==> config.mk <==
export PLATFORM = ihp-sg13g2
export DESIGN_NAME = uart_tx_flat
export DESIGN_NICKNAME = d
export VERILOG_FILES = /design/src/rtl/uart_pkg.sv /design/src/rtl/uart_tx_if.sv /design/src/rtl/sync_fifo.sv /design/src/rtl/uart_tx.sv /design/src/flat_wrapper.sv
export SDC_FILE = /design/constraint.sdc
export NUM_CORES = 1
export LEC_CHECK = 0
export BUFFER_PORTS_ARGS = -buffer_cell sg13g2_buf_1
export CAP_MARGIN = 25
export CORE_MARGIN = 24
export CORE_UTILIZATION = 25
export CTS_CLUSTER_DIAMETER = 40
export CTS_CLUSTER_SIZE = 4
export DETAILED_ROUTE_END_ITERATION = 8
export HOLD_SLACK_MARGIN = 0.06
export PLACE_DENSITY = 0.48
export SLEW_MARGIN = 20
export SYNTH_ARGS = -nofsm -noshare
export SYNTH_HDL_FRONTEND = slang
export SYNTH_SLANG_ARGS = --single-unit
==> constraint.sdc <==
create_clock -name i_clk -period 1.55 [get_ports i_clk]
set_input_delay 0.2325 -clock i_clk [delete_from_list [all_inputs] [get_ports i_clk]]
set_output_delay 0.2325 -clock i_clk [all_outputs]
set_load 0.1 [all_outputs]
==> src/rtl/uart_pkg.sv <==
// rtl/uart_pkg.sv - shared UART constants and FSM state encoding
//
// Purpose: the state encoding, default divisor and frame shape used by the
//          UART transmitter and by anything that decodes its line.
// Ports:   none (package).
package uart_pkg;

   typedef enum logic [1:0] {
      ST_IDLE  = 2'd0,
      ST_START = 2'd1,
      ST_DATA  = 2'd2,
      ST_STOP  = 2'd3
   } uart_state_t;

   // 50 MHz system clock, 115200 baud
   localparam int UART_DEFAULT_CLK_DIV = 434;

   // 8N1 frame
   localparam int UART_DATA_BITS = 8;
   localparam int UART_STOP_BITS = 1;

endpackage

==> src/rtl/uart_tx_if.sv <==
// rtl/uart_tx_if.sv - byte write handshake into the UART transmitter
//
// Purpose: groups the valid/ready byte handshake feeding uart_tx.
// Ports:   i_wdata  byte to send
//          i_wvalid i_wdata valid this cycle
//          o_wready transmitter FIFO can accept a byte this cycle
// Modports: master = byte producer, slave = uart_tx.
interface uart_tx_if;

   logic [7:0] i_wdata;
   logic       i_wvalid;
   logic       o_wready;

   modport master (
      output i_wdata,
      output i_wvalid,
      input  o_wready
   );

   modport slave (
      input  i_wdata,
      input  i_wvalid,
      output o_wready
   );

endinterface

==> src/rtl/sync_fifo.sv <==
// rtl/sync_fifo.sv - single-clock FIFO with occupancy count
//
// Purpose: generic power-of-two-deep FIFO; read data is the head entry and is
//          valid whenever o_empty is low.
// Ports:   i_clk, i_rst   clock, asynchronous active-high reset
//          i_push/i_wdata write one entry (ignored when full)
//          i_pop          drop the head entry (ignored when empty)
//          o_rdata        head entry
//          o_full/o_empty occupancy flags from the registered count
//          o_count        entries held, 0..DEPTH
module sync_fifo #(
   parameter int WIDTH = 8,
   parameter int DEPTH = 16
) (
   input  logic                     i_clk,
   input  logic                     i_rst,
   input  logic                     i_push,
   input  logic [WIDTH-1:0]         i_wdata,
   input  logic                     i_pop,
   output logic [WIDTH-1:0]         o_rdata,
   output logic                     o_full,
   output logic                     o_empty,
   output logic [$clog2(DEPTH):0]   o_count
);

   localparam int AW = $clog2(DEPTH);

   logic [WIDTH-1:0] mem [DEPTH];
   logic [AW-1:0]    wr_ptr;
   logic [AW-1:0]    rd_ptr;
   logic [AW:0]      count;
   logic             do_push;
   logic             do_pop;

   assign do_push = i_push & ~o_full;
   assign do_pop  = i_pop & ~o_empty;

   assign o_full  = (count == (AW+1)'(DEPTH));
   assign o_empty = (count == '0);
   assign o_count = count;
   assign o_rdata = mem[rd_ptr];

   // storage needs no reset: entries are only read after being written
   always_ff @(posedge i_clk) begin
      if (do_push) begin
         mem[wr_ptr] <= i_wdata;
      end
   end

   // pointers wrap naturally at DEPTH since DEPTH is a power of two
   always_ff @(posedge i_clk or posedge i_rst) begin
      if (i_rst) begin
         wr_ptr <= '0;
         rd_ptr <= '0;
         count  <= '0;
      end else begin
         if (do_push) begin
            wr_ptr <= wr_ptr + 1'b1;
         end
         if (do_pop) begin
            rd_ptr <= rd_ptr + 1'b1;
         end
         case ({do_push, do_pop})
            2'b10:   count <= count + 1'b1;
            2'b01:   count <= count - 1'b1;
            default: count <= count;
         endcase
      end
   end

endmodule

==> src/rtl/uart_tx.sv <==
// rtl/uart_tx.sv - 8N1 UART transmitter with input byte FIFO
//
// Purpose: queues bytes from the write handshake and serialises each as
//          start bit, 8 data bits LSB first, one stop bit; each bit lasts
//          CLK_DIV clocks. Queued bytes go out back-to-back with no idle gap.
// Ports:   i_clk, i_rst  clock, asynchronous active-high reset
//          wr            byte handshake (i_wdata/i_wvalid in, o_wready out)
//          o_tx          serial line, idle high, registered
//          o_busy        FIFO non-empty or frame in progress, registered
module uart_tx
   import uart_pkg::*;
#(
   parameter int CLK_DIV    = UART_DEFAULT_CLK_DIV,
   parameter int FIFO_DEPTH = 16
) (
   input  logic     i_clk,
   input  logic     i_rst,
   uart_tx_if.slave wr,
   output logic     o_tx,
   output logic     o_busy
);

   localparam int              CW        = $clog2(CLK_DIV);
   localparam int              AW        = $clog2(FIFO_DEPTH);
   localparam logic [CW-1:0]   BAUD_LAST = CW'(CLK_DIV - 1);
   localparam logic [2:0]      LAST_BIT  = 3'(UART_DATA_BITS - 1);

   uart_state_t   state;
   logic [CW-1:0] baud_cnt;
   logic [2:0]    bit_idx;
   logic [7:0]    shift;

   logic          push;
   logic          pop;
   logic          baud_end;
   logic          fifo_full;
   logic          fifo_empty;
   logic [7:0]    fifo_rdata;
   logic [AW:0]   fifo_count;

   // ready comes from the registered count only, never from i_wvalid
   assign wr.o_wready = ~fifo_full;
   assign push        = wr.i_wvalid & ~fifo_full;
   assign baud_end    = (baud_cnt == BAUD_LAST);

   // a new frame is loaded from idle, or straight from the last stop-bit cycle
   assign pop = ~fifo_empty & ((state == ST_IDLE) | ((state == ST_STOP) & baud_end));

   sync_fifo #(
      .WIDTH (8),
      .DEPTH (FIFO_DEPTH)
   ) u_fifo (
      .i_clk   (i_clk),
      .i_rst   (i_rst),
      .i_push  (push),
      .i_wdata (wr.i_wdata),
      .i_pop   (pop),
      .o_rdata (fifo_rdata),
      .o_full  (fifo_full),
      .o_empty (fifo_empty),
      .o_count (fifo_count)
   );

   // o_tx and o_busy are registered from the current state, so the line
   // trails the state by one clock; every bit still lasts CLK_DIV clocks.
   always_ff @(posedge i_clk or posedge i_rst) begin
      if (i_rst) begin
         state    <= ST_IDLE;
         baud_cnt <= '0;
         bit_idx  <= '0;
         shift    <= '0;
         o_tx     <= 1'b1;
         o_busy   <= 1'b0;
      end else begin
         o_busy <= (state != ST_IDLE) || (fifo_count != '0);
         case (state)
            ST_IDLE: begin
               o_tx <= 1'b1;
               if (pop) begin
                  shift    <= fifo_rdata;
                  baud_cnt <= '0;
                  state    <= ST_START;
               end
            end
            ST_START: begin
               o_tx <= 1'b0;
               if (baud_end) begin
                  baud_cnt <= '0;
                  bit_idx  <= '0;
                  state    <= ST_DATA;
               end else begin
                  baud_cnt <= baud_cnt + 1'b1;
               end
            end
            ST_DATA: begin
               o_tx <= shift[0];
               if (baud_end) begin
                  baud_cnt <= '0;
                  shift    <= {1'b0, shift[7:1]};
                  if (bit_idx == LAST_BIT) begin
                     state <= ST_STOP;
                  end else begin
                     bit_idx <= bit_idx + 1'b1;
                  end
               end else begin
                  baud_cnt <= baud_cnt + 1'b1;
               end
            end
            ST_STOP: begin
               o_tx <= 1'b1;
               if (baud_end) begin
                  baud_cnt <= '0;
                  if (pop) begin
                     shift <= fifo_rdata;
                     state <= ST_START;
                  end else begin
                     state <= ST_IDLE;
                  end
               end else begin
                  baud_cnt <= baud_cnt + 1'b1;
               end
            end
            default: begin
               o_tx  <= 1'b1;
               state <= ST_IDLE;
            end
         endcase
      end
   end

endmodule

==> src/flat_wrapper.sv <==
// flat-port wrapper written by rule: the top's interface ports become plain ports
module uart_tx_flat import uart_pkg::*;
#(
   parameter int CLK_DIV    = UART_DEFAULT_CLK_DIV,
   parameter int FIFO_DEPTH = 16
)
  (i_clk, i_rst, o_tx, o_busy, wr_i_wdata, wr_i_wvalid, wr_o_wready);
  uart_tx_if wr_i ();
  input  logic i_clk;
  input  logic i_rst;
  output logic o_tx;
  output logic o_busy;
  input wire logic [$bits(wr_i.i_wdata)-1:0] wr_i_wdata;
  input wire logic [$bits(wr_i.i_wvalid)-1:0] wr_i_wvalid;
  output wire logic [$bits(wr_i.o_wready)-1:0] wr_o_wready;
  assign wr_i.i_wdata = wr_i_wdata;
  assign wr_i.i_wvalid = wr_i_wvalid;
  assign wr_o_wready = wr_i.o_wready;
  uart_tx #(.CLK_DIV(CLK_DIV), .FIFO_DEPTH(FIFO_DEPTH)) u_core (.i_clk(i_clk), .i_rst(i_rst), .wr(wr_i), .o_tx(o_tx), .o_busy(o_busy));
endmodule
# [After elaboration in Yosys (flattened, before gate mapping)]
# Memory sizes are Yosys's and may differ from the RTL's.
# Cells that the tools add are included.
[word_totals] memories=1 ram_bits=128 ff_bits=37 output_inout_bits=3 wordCells=73
[classes] eq_ne=14 add_sub_neg=6 bitwise_logic=8 mux=22 reduce_logical=13
[mem_list] name="u_core.u_fifo.mem" words=16 word_bits=8 rd=1 rd_clocked_by_memory_dff=0 write_ports=1 line_no="sync_fifo.sv:28" text="logic [WIDTH-1:0] mem [DEPTH];"
[op_table] op="$mux 8" count=3
[op_table] op="$pmux 8 s3" count=1
[op_table] op="$mux 9" count=2
[op_table] op="$pmux 9 s2" count=1
[op_table] op="$mux 2" count=5
[op_table] op="$pmux 5 s2" count=1
[op_table] op="$add 9x1->9 const B" count=1
[op_table] op="$eq 9x9->1 const B" count=1
[op_table] op="$mux 3" count=3
[op_table] op="$add 4x1->4 const B" count=2
[op_table] op="$ne 2x1->1 const B" count=4
[op_table] op="$pmux 2 s4" count=1
[op_table] op="$eq 2x2->1 const B" count=3
[op_table] op="$pmux 3 s2" count=1
[op_table] op="$reduce_bool 2->1" count=3
[op_table] op="$add 5x1->5 const B" count=1
[op_table] op="$and 1x1->1" count=5
[op_table] op="$eq 5x5->1 const B" count=1
[op_table] op="$logic_not 5->1" count=1
[op_table] op="$reduce_and 5->1" count=1
[op_table] op="$reduce_bool 5->1" count=1
[op_table] op="$sub 5x1->5 const B" count=1
[op_table] op="$eq 2x1->1 const B" count=2
[op_table] op="$ne 2x2->1 const B" count=2
[op_table] op="13 further kinds" count=16

# [Longest topological paths before layout]
# Gate-level depths: netlist of the first run.
[depth] word_depth=7 ltp_mapped=8

# [Modules after synthesis]
# Synthesis of the first run repeated with hierarchy kept, for this count alone.
[hier_totals] hier_cells=643 hier_area_um2=14807.0
[modules_own_cells] mod="sync_fifo" area_each_um2=12335.8 cells_each=481 n_inst=1 seq_area_each_um2=6907.4
[modules_own_cells] mod="uart_tx" area_each_um2=2471.2 cells_each=162 n_inst=1 seq_area_each_um2=1175.7

# [Worst setup path after synthesis of the first run]
# OpenSTA, ideal clock, no wires.
[synth_path] kind="reg-to-output" startpoint="register u_core.u_fifo.count[0] (netlist: u_core.u_fifo.o_count[0])" endpoint="output wr_o_wready" path_stages_with_launch=4 setup_slack_ns=0.328 required_time_ns=1.317 t_arrival_ns=0.990 cell_sequence="dfrbpq_1 buf_8 nor4_2 nand2_1"
[synth_via] elab_chain_len=2
[synth_rtl] item="start: declaration" line_no="sync_fifo.sv:31" text="logic [AW:0] count;"
[synth_rtl] item="start signal: assignment" line_no="sync_fifo.sv:64" text="2'b10: count <= count + 1'b1;"
[synth_rtl] item="start signal: assignment" line_no="sync_fifo.sv:65" text="2'b01: count <= count - 1'b1;"
[synth_rtl] item="start signal: assignment" line_no="sync_fifo.sv:66" text="default: count <= count;"
[synth_rtl] item="$eq 5x5->1" line_no="sync_fifo.sv:38" text="assign o_full = (count == (AW+1)'(DEPTH));"
[synth_rtl] item="$not 1->1" line_no="uart_tx.sv:42" text="assign wr.o_wready = ~fifo_full;"
[synth_rtl] item="end: declaration" line_no="flat_wrapper.sv:15" text="output wire logic [$bits(wr_i.o_wready)-1:0] wr_o_wready;"
# No other way between the ends.

# [Worst setup path after layout of the first run]
[layout_path] startpoint="register u_core.u_fifo.rd_ptr[0]" endpoint="register u_core.shift[1]"
[layout_via] elab_chain_len=4
[layout_rtl] item="start: declaration" line_no="sync_fifo.sv:30" text="logic [AW-1:0] rd_ptr;"
[layout_rtl] item="start signal: assignment" line_no="sync_fifo.sv:61" text="rd_ptr <= rd_ptr + 1'b1;"
[layout_rtl] item="$mem_v2 16x8 *"
[layout_rtl] item="$mux 8 *" line_no="uart_tx.sv:79, uart_tx.sv:113"
[layout_rtl] item="$mux 8" line_no="uart_tx.sv:111" text="if (baud_end) begin"
[layout_rtl] item="$pmux 8 s3 *" line_no="uart_tx.sv:76" text="case (state)"
[layout_rtl] item="end signal: assignment" line_no="uart_tx.sv:80" text="shift <= fifo_rdata;"
[layout_rtl] item="end signal: assignment" line_no="uart_tx.sv:99" text="shift <= {1'b0, shift[7:1]};"
[layout_rtl] item="end signal: assignment" line_no="uart_tx.sv:114" text="shift <= fifo_rdata;"
[layout_rtl] item="end: declaration" line_no="uart_tx.sv:31" text="logic [7:0] shift;"
# Mark *: on every way between the ends. The rest lies on a longest branch, timed or not. The select of a mux whose other input is x is not followed.
# A chain may end at the register's enable or synchronous reset.

==> impl_metrics.ini, run 1 <==
[status]
status = complete, but fails checks
failed_checks = fanout limit

[final_layout]
final_area_um2 = 17000
drive_gt1_frac = 0.116
nFillCells = 3595
area_delta_synth_final_pct = 18.2
n_antenna_cell = 0
multi_input_area_um2 = 5550
final_cells = 795
finalNetCount = 803
layout.area.seq_um2 = 8080

[grt]
overflow = 0
antenna_found_initial = 0
grt_max_degree = 17
grt_pass1_vias = 5303
grt_usage = 0.0392
grt_pass1_wl_mm = 37.0

[route]
routed-wl-metal3_mm = 11.5
metal4_length_um = 19
vias_per_cell = 5.89
wirelength_mm = 23.4
dr_total_vias = 4679
drt-initial-drc-count = 181
drt_first_pass_iters = 4
wl_metal2_mm = 11.9
ant_nets = 0
drc = 0
wl_per_cell_um = 29.5

[floorplanning]
nWellTaps = 0
die_area_um2 = 82700
core_area_um2 = 56100
fp.dieW_um = 288
start_util = 0.256
die_y_um = 288
row_count = 62
pin_count = 14

[timing]
drv_fanout = 1
hold_violations = 0
fmax_mhz = 709
setup_tns_ps = 0
finalMaxSlewViolations = 0
rsz0062_at_grt = no
period_share = 0.910
holdWs_ps = 113
slew_headroom = 0.832
worst_pin_slew_ps = 420
skew_ps = 14.8
final-setup-viol-count = 0
period_needed_ps = 1410

[setup_path]
critPathSlowestCell = mux4_1
crit_path_max_fanout = 8
crit_path_end_kind = flop
crit_chain = buf_8 > buf_4 > buf_4 > mux4_1 > a22oi_1 > a21oi_1 > a21o_1 > mux2_1
cpLargestDelayFamily = buffers and inverters
r2r_setup_slack_ps = 140
crit_buf_inv = 3
crit_path_start_kind = flop
crit_arrival_ps = 1660
path_class = reg2reg
crit_top_cell = buf_4
cp.required_ps = 1800
slowest_delay_ps = 220

[logic_synthesis]
yosysTopAreaCellShare = 0.563
ys_ff_latch = 165
synth_top_cell_by_area = dfrbpq_1
ys_seq_area_frac = 0.563
synth-main-ff-cell = dfrbpq_1
synth.avg_cell_area_um2 = 24.3
synth_common_cells = 165 x dfrbpq_1, 138 x mux2_1, 32 x mux4_1, 29 x nand2_1, 28 x buf_1
ys_warn_count = 1
synth_most_common_cell = dfrbpq_1
netlist_instances = 590
synth_cell_type_count = 35
synth_area_leaders = dfrbpq_1 56%, mux2_1 17%, mux4_1 8.5%
netlist_area_um2 = 14400

[cts]
ctsHoldBuffers = 0
cts_tree = done
clock_latency_ps = 380
cts.reportedPaths.clkPinSlew_ps = 30
cts-htree-levels = 5
clock_sinks = 165
ctsLongestPathBuffers = 3
numCtsBuffers = 49
root_buffer = buf_8

[place]
port_buffers = 13
gp_congestion = 0.441
placed_cells = 739
placed_area_um2 = 15400
dp_hpwl_mm = 17.2

[power]
ir_worst_vdd_uv = 6350
power.density_nw_per_um2 = 907
p_leak_uw = 2.56
total_power_uw = 15400

[flow_run]
cap_violations = 0

[worst_hold_path]
hold_class = in2reg
layout make-up:
class	instances	share of cell area
clock buffers	49	0.0887
flip-flops and latches	165	0.476
inverters	16	0.00524
tie cells	128	0.0548
repair buffers	82	0.0460
clock inverters	5	0.00160
multi-input cells	350	0.327
kinds of logic (layout without fill, tap and decap cells):
logic type	after synthesis	in the layout	synth area share
flops	165	165	0.563
buf+inv	74	152	0.0509
compound gates	66	66	0.0495
mux	170	170	0.259
simple gates	102	102	0.0646
xor+xnor	12	12	0.0121
other cells	1	128	0.000506
through the flow:
step / util / setup slack (ps)
CTS: 0.301 / 4.90
global route: 0.302 / 17.0
finish: 0.302 / 140
global placement: 0.274 / 82.2
detailed placement: 0.274 / 57.3
floorplan: - / 328
worst register-to-register path: cells and delay by family (launching register included):
family | cells | stage delay (ps)
muxes | 2 | 330
DFF | 1 | 210
buffers and inverters | 3 | 450
AOI/OAI and AO/OA | 3 | 300
registers in the layout, summed over array words and instances (netlist names), 2 cells and up:
register	flops
u_core.shift	8
u_core.u_fifo.o_count	5
u_core.bit_idx	3
u_core.u_fifo.mem	128
u_core.u_fifo.wr_ptr	4
u_core.state	2
u_core.u_fifo.rd_ptr	4
u_core.baud_cnt	9
power breakdown:
part           total [uW]  switching [uW]  internal [uW]
logic                2200             753           1450
registers            8680             586           8090
clock network        4500            1430           3070
layout by cell type, fill, tap and decap left out, types with 3 or more instances in the layout:
master / count
xor2_1: 4
buf_4: 6
buf_8: 40
dfrbpq_1: 165
nor2b_1: 9
o21ai_1: 17
nand3_1: 9
or2_1: 4
a21oi_1: 13
nand4_1: 4
and2_1: 5
buf_16: 16
mux2_1: 138
mux4_1: 32
a221oi_1: 5
inv_1: 20
nor2_1: 13
nand2_1: 26
buf_2: 15
nand2_2: 3
a21o_1: 10
buf_1: 54
nor3_1: 11
xnor2_1: 8
and4_1: 3
a22oi_1: 18
nand2b_1: 4
tiehi: 128
path summary, 6_finish.rpt:
kind	from	end	depth (start not counted)
worst max-delay path	u_core.u_fifo.rd_ptr[0]	u_core.shift[1]	8
worst min-delay path	wr_i_wdata[5]	u_core.u_fifo.mem[11][5]	2
worst max register to register	u_core.u_fifo.rd_ptr[0]	u_core.shift[1]	8
worst min register to register	u_core.u_fifo.rd_ptr[0]	u_core.u_fifo.rd_ptr[0]	1
max in group asynchronous	i_rst	u_core.u_fifo.o_count[4]	4
min in group asynchronous	i_rst	u_core.o_tx	2
metal layers:
layer | track usage | vias to the layer above | part of all wire
Metal5 | 0 | - | 0
Metal1 | - | 2566 | -
Metal3 | 0.0704 | 8 | 0.49
Metal4 | 0 | 0 | 0.00081
Metal2 | 0.0876 | 2105 | 0.51
repair_timing:
| item | in CTS | in global routing |
|---|---|---|
| endpoints found under the setup margin | 1 | 49 |
| setup buffers | 0 | 2 |
| pin swaps | 0 | 2 |
| gates resized for setup | 1 | 9 |
(Power assumes the default switching activity.)
==> run 2, diff against run 1 <==
==> constraint.sdc (replaced) <==
create_clock -name i_clk -period 1.55 [get_ports i_clk]
set_input_delay 0.2325 -clock i_clk [delete_from_list [all_inputs] [get_ports i_clk]]
set_output_delay 0.2325 -clock i_clk [all_outputs]
set_load 0.02 [all_outputs]
==> impl_metrics.ini, run 2 (synthesis gave the netlist of run 1 again) <==
[timing]
slew_headroom = 0.851
drv_fanout = 1
setup_tns_ps = 0
skew_ps = 14.9
period_needed_ps = 1410
rsz0062_at_grt = no
finalMaxSlewViolations = 0
period_share = 0.910
hold_violations = 0
fmax_mhz = 709
worst_pin_slew_ps = 375
worst_slack_ps = 140
final-setup-viol-count = 0

[grt]
overflow = 0
grt_pass1_vias = 5303
grt_pass1_wl_mm = 37.0
grt_max_degree = 17
antenna_found_initial = 0
grt_usage = 0.0392

[final_layout]
mostFrequentLayoutCell = dfrbpq_1
area_delta_synth_final_pct = 18.1
largest_reg_flops = 128
layout_common_cells = 165 x dfrbpq_1, 138 x mux2_1, 128 x tiehi
n_antenna_cell = 0
nFillCells = 3596
utilization = 0.302
drive_gt1_frac = 0.111
finalNetCount = 803
largest_registers = u_core.u_fifo.mem (128), u_core.baud_cnt (9), u_core.shift (8)
regMostFlops = u_core.u_fifo.mem

[setup_path]
slowest_delay_ps = 220
crit_path_start_kind = flop
path_class = reg2reg
crit_chain = buf_8 > buf_4 > buf_4 > mux4_1 > a22oi_1 > a21oi_1 > a21o_1 > mux2_1
crit_top_cell = buf_4
critPathSlowestCell = mux4_1
cp.required_ps = 1800
crit_path_end_kind = flop
crit_arrival_ps = 1660
reg2reg_depth = 8
crit_path_max_fanout = 8

[place]
dp_hpwl_mm = 17.2
gp_congestion = 0.441
place_ws_ps = 57.3
port_buffers = 13

[route]
ant_nets = 0
drt_first_pass_iters = 4
routed-wl-metal3_mm = 11.5
wl_metal2_mm = 11.9
vias_per_cell = 5.88
wl_per_cell_um = 29.4
metal4_length_um = 19
wirelength_mm = 23.4
drc = 0
dr_total_vias = 4673
drt-initial-drc-count = 199

[cts]
root_buffer = buf_8
numCtsBuffers = 49
ctsHoldBuffers = 0
cts_tree = done
clock_latency_ps = 380
clock_sinks = 165
ctsLongestPathBuffers = 3
cts-htree-levels = 5
cts.reportedPaths.clkPinSlew_ps = 30

[worst_hold_path]
hold_class = in2reg
whs_path_depth = 2

[power]
p_int_uw = 12600
ir_worst_vdd_uv = 6350
seqPwrFrac = 0.564
combPwrFrac = 0.143
power.density_nw_per_um2 = 907
pwr-share-clk = 0.293
switching_share = 0.180
p_leak_uw = 2.56
p_sw_uw = 2770

[status]
failed_checks = fanout limit
status = complete, but fails checks

[floorplanning]
start_util = 0.256
row_count = 62
nWellTaps = 0
core_area_um2 = 56100
fp.dieW_um = 288
die_area_um2 = 82700
die_y_um = 288
pin_count = 14

[flow_run]
cap_violations = 0
run 2: cell count changes in the layout (fill, tap and decap cells not counted):
cell	previous run	this run
nor2b_2	2	1
nor2b_1	9	10
nand2_2	3	2
nand2_1	26	27
buf_8	40	41
buf_2	15	14
buf_1	54	56
buf_4	6	4
run 2: stage by stage:
stage / cells / hold WS [ps] / power (uW) / area [um2]
after floorplan: 717 / 276 / 10400 / 15300
after global placement: 739 / 291 / 10900 / 15400
after detailed placement: 739 / 292 / 10900 / 15400
final: 795 / 113 / 15400 / 17000
after CTS: 793 / 91.8 / 15500 / 16900
after global routing: 795 / 112 / 16000 / 17000
run 2: final cells by class:
cell class	instances	area, um2	area share
clock buffer	49	1500	0.0887
sequential	165	8080	0.477
clock inverter	5	27.2	0.00160
tie	128	929	0.0548
inverter	16	88.9	0.00524
multi-input combinational	350	5550	0.327
timing repair buffer	82	780	0.0460
run 2: path summary, 6_finish.rpt:
check / slack (ps) / endpoint / startpoint
setup reg to reg: 140 / u_core.shift[1] / u_core.u_fifo.rd_ptr[0]
hold / removal: 110 / u_core.u_fifo.mem[11][5] / wr_i_wdata[5]
setup / recovery: 140 / u_core.shift[1] / u_core.u_fifo.rd_ptr[0]
hold reg to reg: 290 / u_core.u_fifo.rd_ptr[0] / u_core.u_fifo.rd_ptr[0]
max in group asynchronous: 890 / u_core.u_fifo.o_count[4] / i_rst
min in group asynchronous: 210 / u_core.o_tx / i_rst
run 2: routing by layer:
layer	GRT usage	vias to the layer above	share of wire
Metal3	0.0704	8	0.49
Metal1	-	2567	-
Metal5	0	-	0
Metal4	0	0	0.00081
Metal2	0.0876	2098	0.51
run 2: timing repair:
item	4_1_cts	5_1_grt
hold endpoints to repair	0	0
endpoints found under the setup margin	0	49
resized for setup	0	4
setup buffers	0	2
run 2: power groups by stage:
stage	Combinational [uW]	Sequential, uW	Clock [uW]
after floorplan	1920	8510	0
after global placement	2180	8760	0
after detailed placement	2190	8750	0
after CTS	2220	8710	4570
after global routing	2430	8840	4770
final	2200	8680	4500
run 2: critical path, delay by kind of cell (launching register included):
family / cells / cell delay [ps]
AO/OA/AOI/OAI: 3 / 300
buffers and inverters: 3 / 440
flip-flops: 1 / 210
multiplexers: 2 / 330
==> run 3, diff against run 2 <==
CORE_UTILIZATION = 61   (was 25)
PLACE_DENSITY = 0.9   (was 0.48)
==> impl_metrics.ini, run 3 (synthesis gave the netlist of run 1 again) <==
[status]
status = complete, but fails checks
failed_checks = fanout limit

[floorplanning]
nWellTaps = 0
fp.dieW_um = 201
die_area_um2 = 40600
row_count = 39
start_util = 0.636
core_area_um2 = 22600
pin_count = 14
die_y_um = 201

[setup_path]
rr_startpoint = u_core.u_fifo.o_count[0]
crit_path_end_kind = flop
crit_arrival_ps = 1720
cp-startpoint = u_core.u_fifo.o_count[0]
cp.required_ps = 1800
crit_path_max_fanout = 8
path_class = reg2reg
crit_path_start_kind = flop

[flow_run]
cap_violations = 0

[power]
ir_worst_vdd_uv = 6700
switching_share = 0.185
p_int_uw = 12600
p_sw_uw = 2860
pwr-share-clk = 0.290
seqPwrFrac = 0.568
combPwrFrac = 0.142
power.density_nw_per_um2 = 925
p_leak_uw = 0.506

[timing]
worst_pin_slew_ps = 443
skew_ps = 6.23
worst_slack_ps = 81.6
final-setup-viol-count = 0
period_share = 0.947
drv_fanout = 1
fmax_mhz = 681
rsz0062_at_grt = yes
hold_violations = 0
period_needed_ps = 1470
finalMaxSlewViolations = 0
slew_headroom = 0.823

[final_layout]
layout_common_cells = 165 x dfrbpq_1, 138 x mux2_1, 128 x tiehi
n_antenna_cell = 0
largest_reg_flops = 128
area_delta_synth_final_pct = 16.3
regMostFlops = u_core.u_fifo.mem
drive_gt1_frac = 0.0941
utilization = 0.739
finalNetCount = 784
mostFrequentLayoutCell = dfrbpq_1
largest_registers = u_core.u_fifo.mem (128), u_core.baud_cnt (9), u_core.shift (8)

[cts]
cts_tree = done
cts-htree-levels = 5
clock_latency_ps = 370
ctsLongestPathBuffers = 3
ctsHoldBuffers = 0
root_buffer = buf_8
cts.reportedPaths.clkPinSlew_ps = 30
numCtsBuffers = 49
clock_sinks = 165

[route]
drt_first_pass_iters = 4
vias_per_cell = 6.52
wl_per_cell_um = 29.6
wl_metal2_mm = 12.9
drt-initial-drc-count = 248
metal4_length_um = 512
wirelength_mm = 23.0
dr_total_vias = 5057
drc = 0
ant_nets = 0
routed-wl-metal3_mm = 9.59

[place]
port_buffers = 13
dp_hpwl_mm = 16.4
gp_congestion = 0.444
place_ws_ps = 38.4

[grt]
grt_usage = 0.0802
overflow = 0
grt_max_degree = 17
grt_pass1_wl_mm = 36.9
antenna_found_initial = 0
grt_pass1_vias = 5392

[worst_hold_path]
hold_class = in2async
-- run 3: through the flow --
stage | instances | area [um2] | hold WS, ps | power (uW) | setup TNS [ps]
4_1_cts | 776 | 16700 | 135 | 15500 | 0
3_5_place_dp | 722 | 15200 | 306 | 10900 | 0
2_1_floorplan | 717 | 15300 | 276 | 10400 | 0
6_report | 776 | 16700 | 149 | 15400 | 0
5_1_grt | 776 | 16700 | 140 | 16000 | -42.3
3_3_place_gp | 722 | 15200 | 303 | 10800 | 0
-- run 3: cell type report --
class / count / area (um2)
Sequential cell: 165 / 8080
Fill cell: 838 / 5880
Multi-Input combinational cell: 350 / 5540
Clock buffer: 49 / 1500
Tie cell: 128 / 929
Timing Repair Buffer: 63 / 521
Inverter: 16 / 88.9
Clock inverter: 5 / 27.2
-- run 3: layer usage --
metal,global-route usage,share of wire
Metal3,0.120,0.42
Metal2,0.211,0.56
Metal4,0,0.022
Metal5,0,0.0010
-- run 3: repair_timing --
| action | CTS | global route |
|---|---|---|
| setup buffers | 0 | 0 |
| setup endpoints to repair | 0 | 19 |
| resized for setup | 0 | 1 |
-- run 3: critical path: stages, from the launching register on --
cell	delay, ps
dfrbpq_1	250
nor4_2	110
a21o_2	190
nor3_2	150
nand2_1	420
mux2_1	230
-- run 3: path summary, 6_finish.rpt --
| path | depth (start not counted) | slack (ps) | endpoint |
|---|---|---|---|
| min reg2reg | 1 | 320 | u_core.u_fifo.mem[1][2] |
| min | 2 | 150 | u_core.baud_cnt[7] |
| max in group asynchronous | 4 | 950 | u_core.shift[1] |
| max | 5 | 80 | u_core.u_fifo.mem[8][0] |
| max reg2reg | 5 | 80 | u_core.u_fifo.mem[8][0] |
| min in group i_clk | 2 | 150 | u_core.u_fifo.mem[10][6] |
-- run 3: power groups by stage --
stage / clock, uW / combinational [uW] / sequential, uW
2_1_floorplan: 0 / 1920 / 8510
3_3_place_gp: 0 / 2060 / 8730
3_5_place_dp: 0 / 2140 / 8810
4_1_cts: 4500 / 2190 / 8780
5_1_grt: 4690 / 2390 / 8910
6_report: 4470 / 2190 / 8780
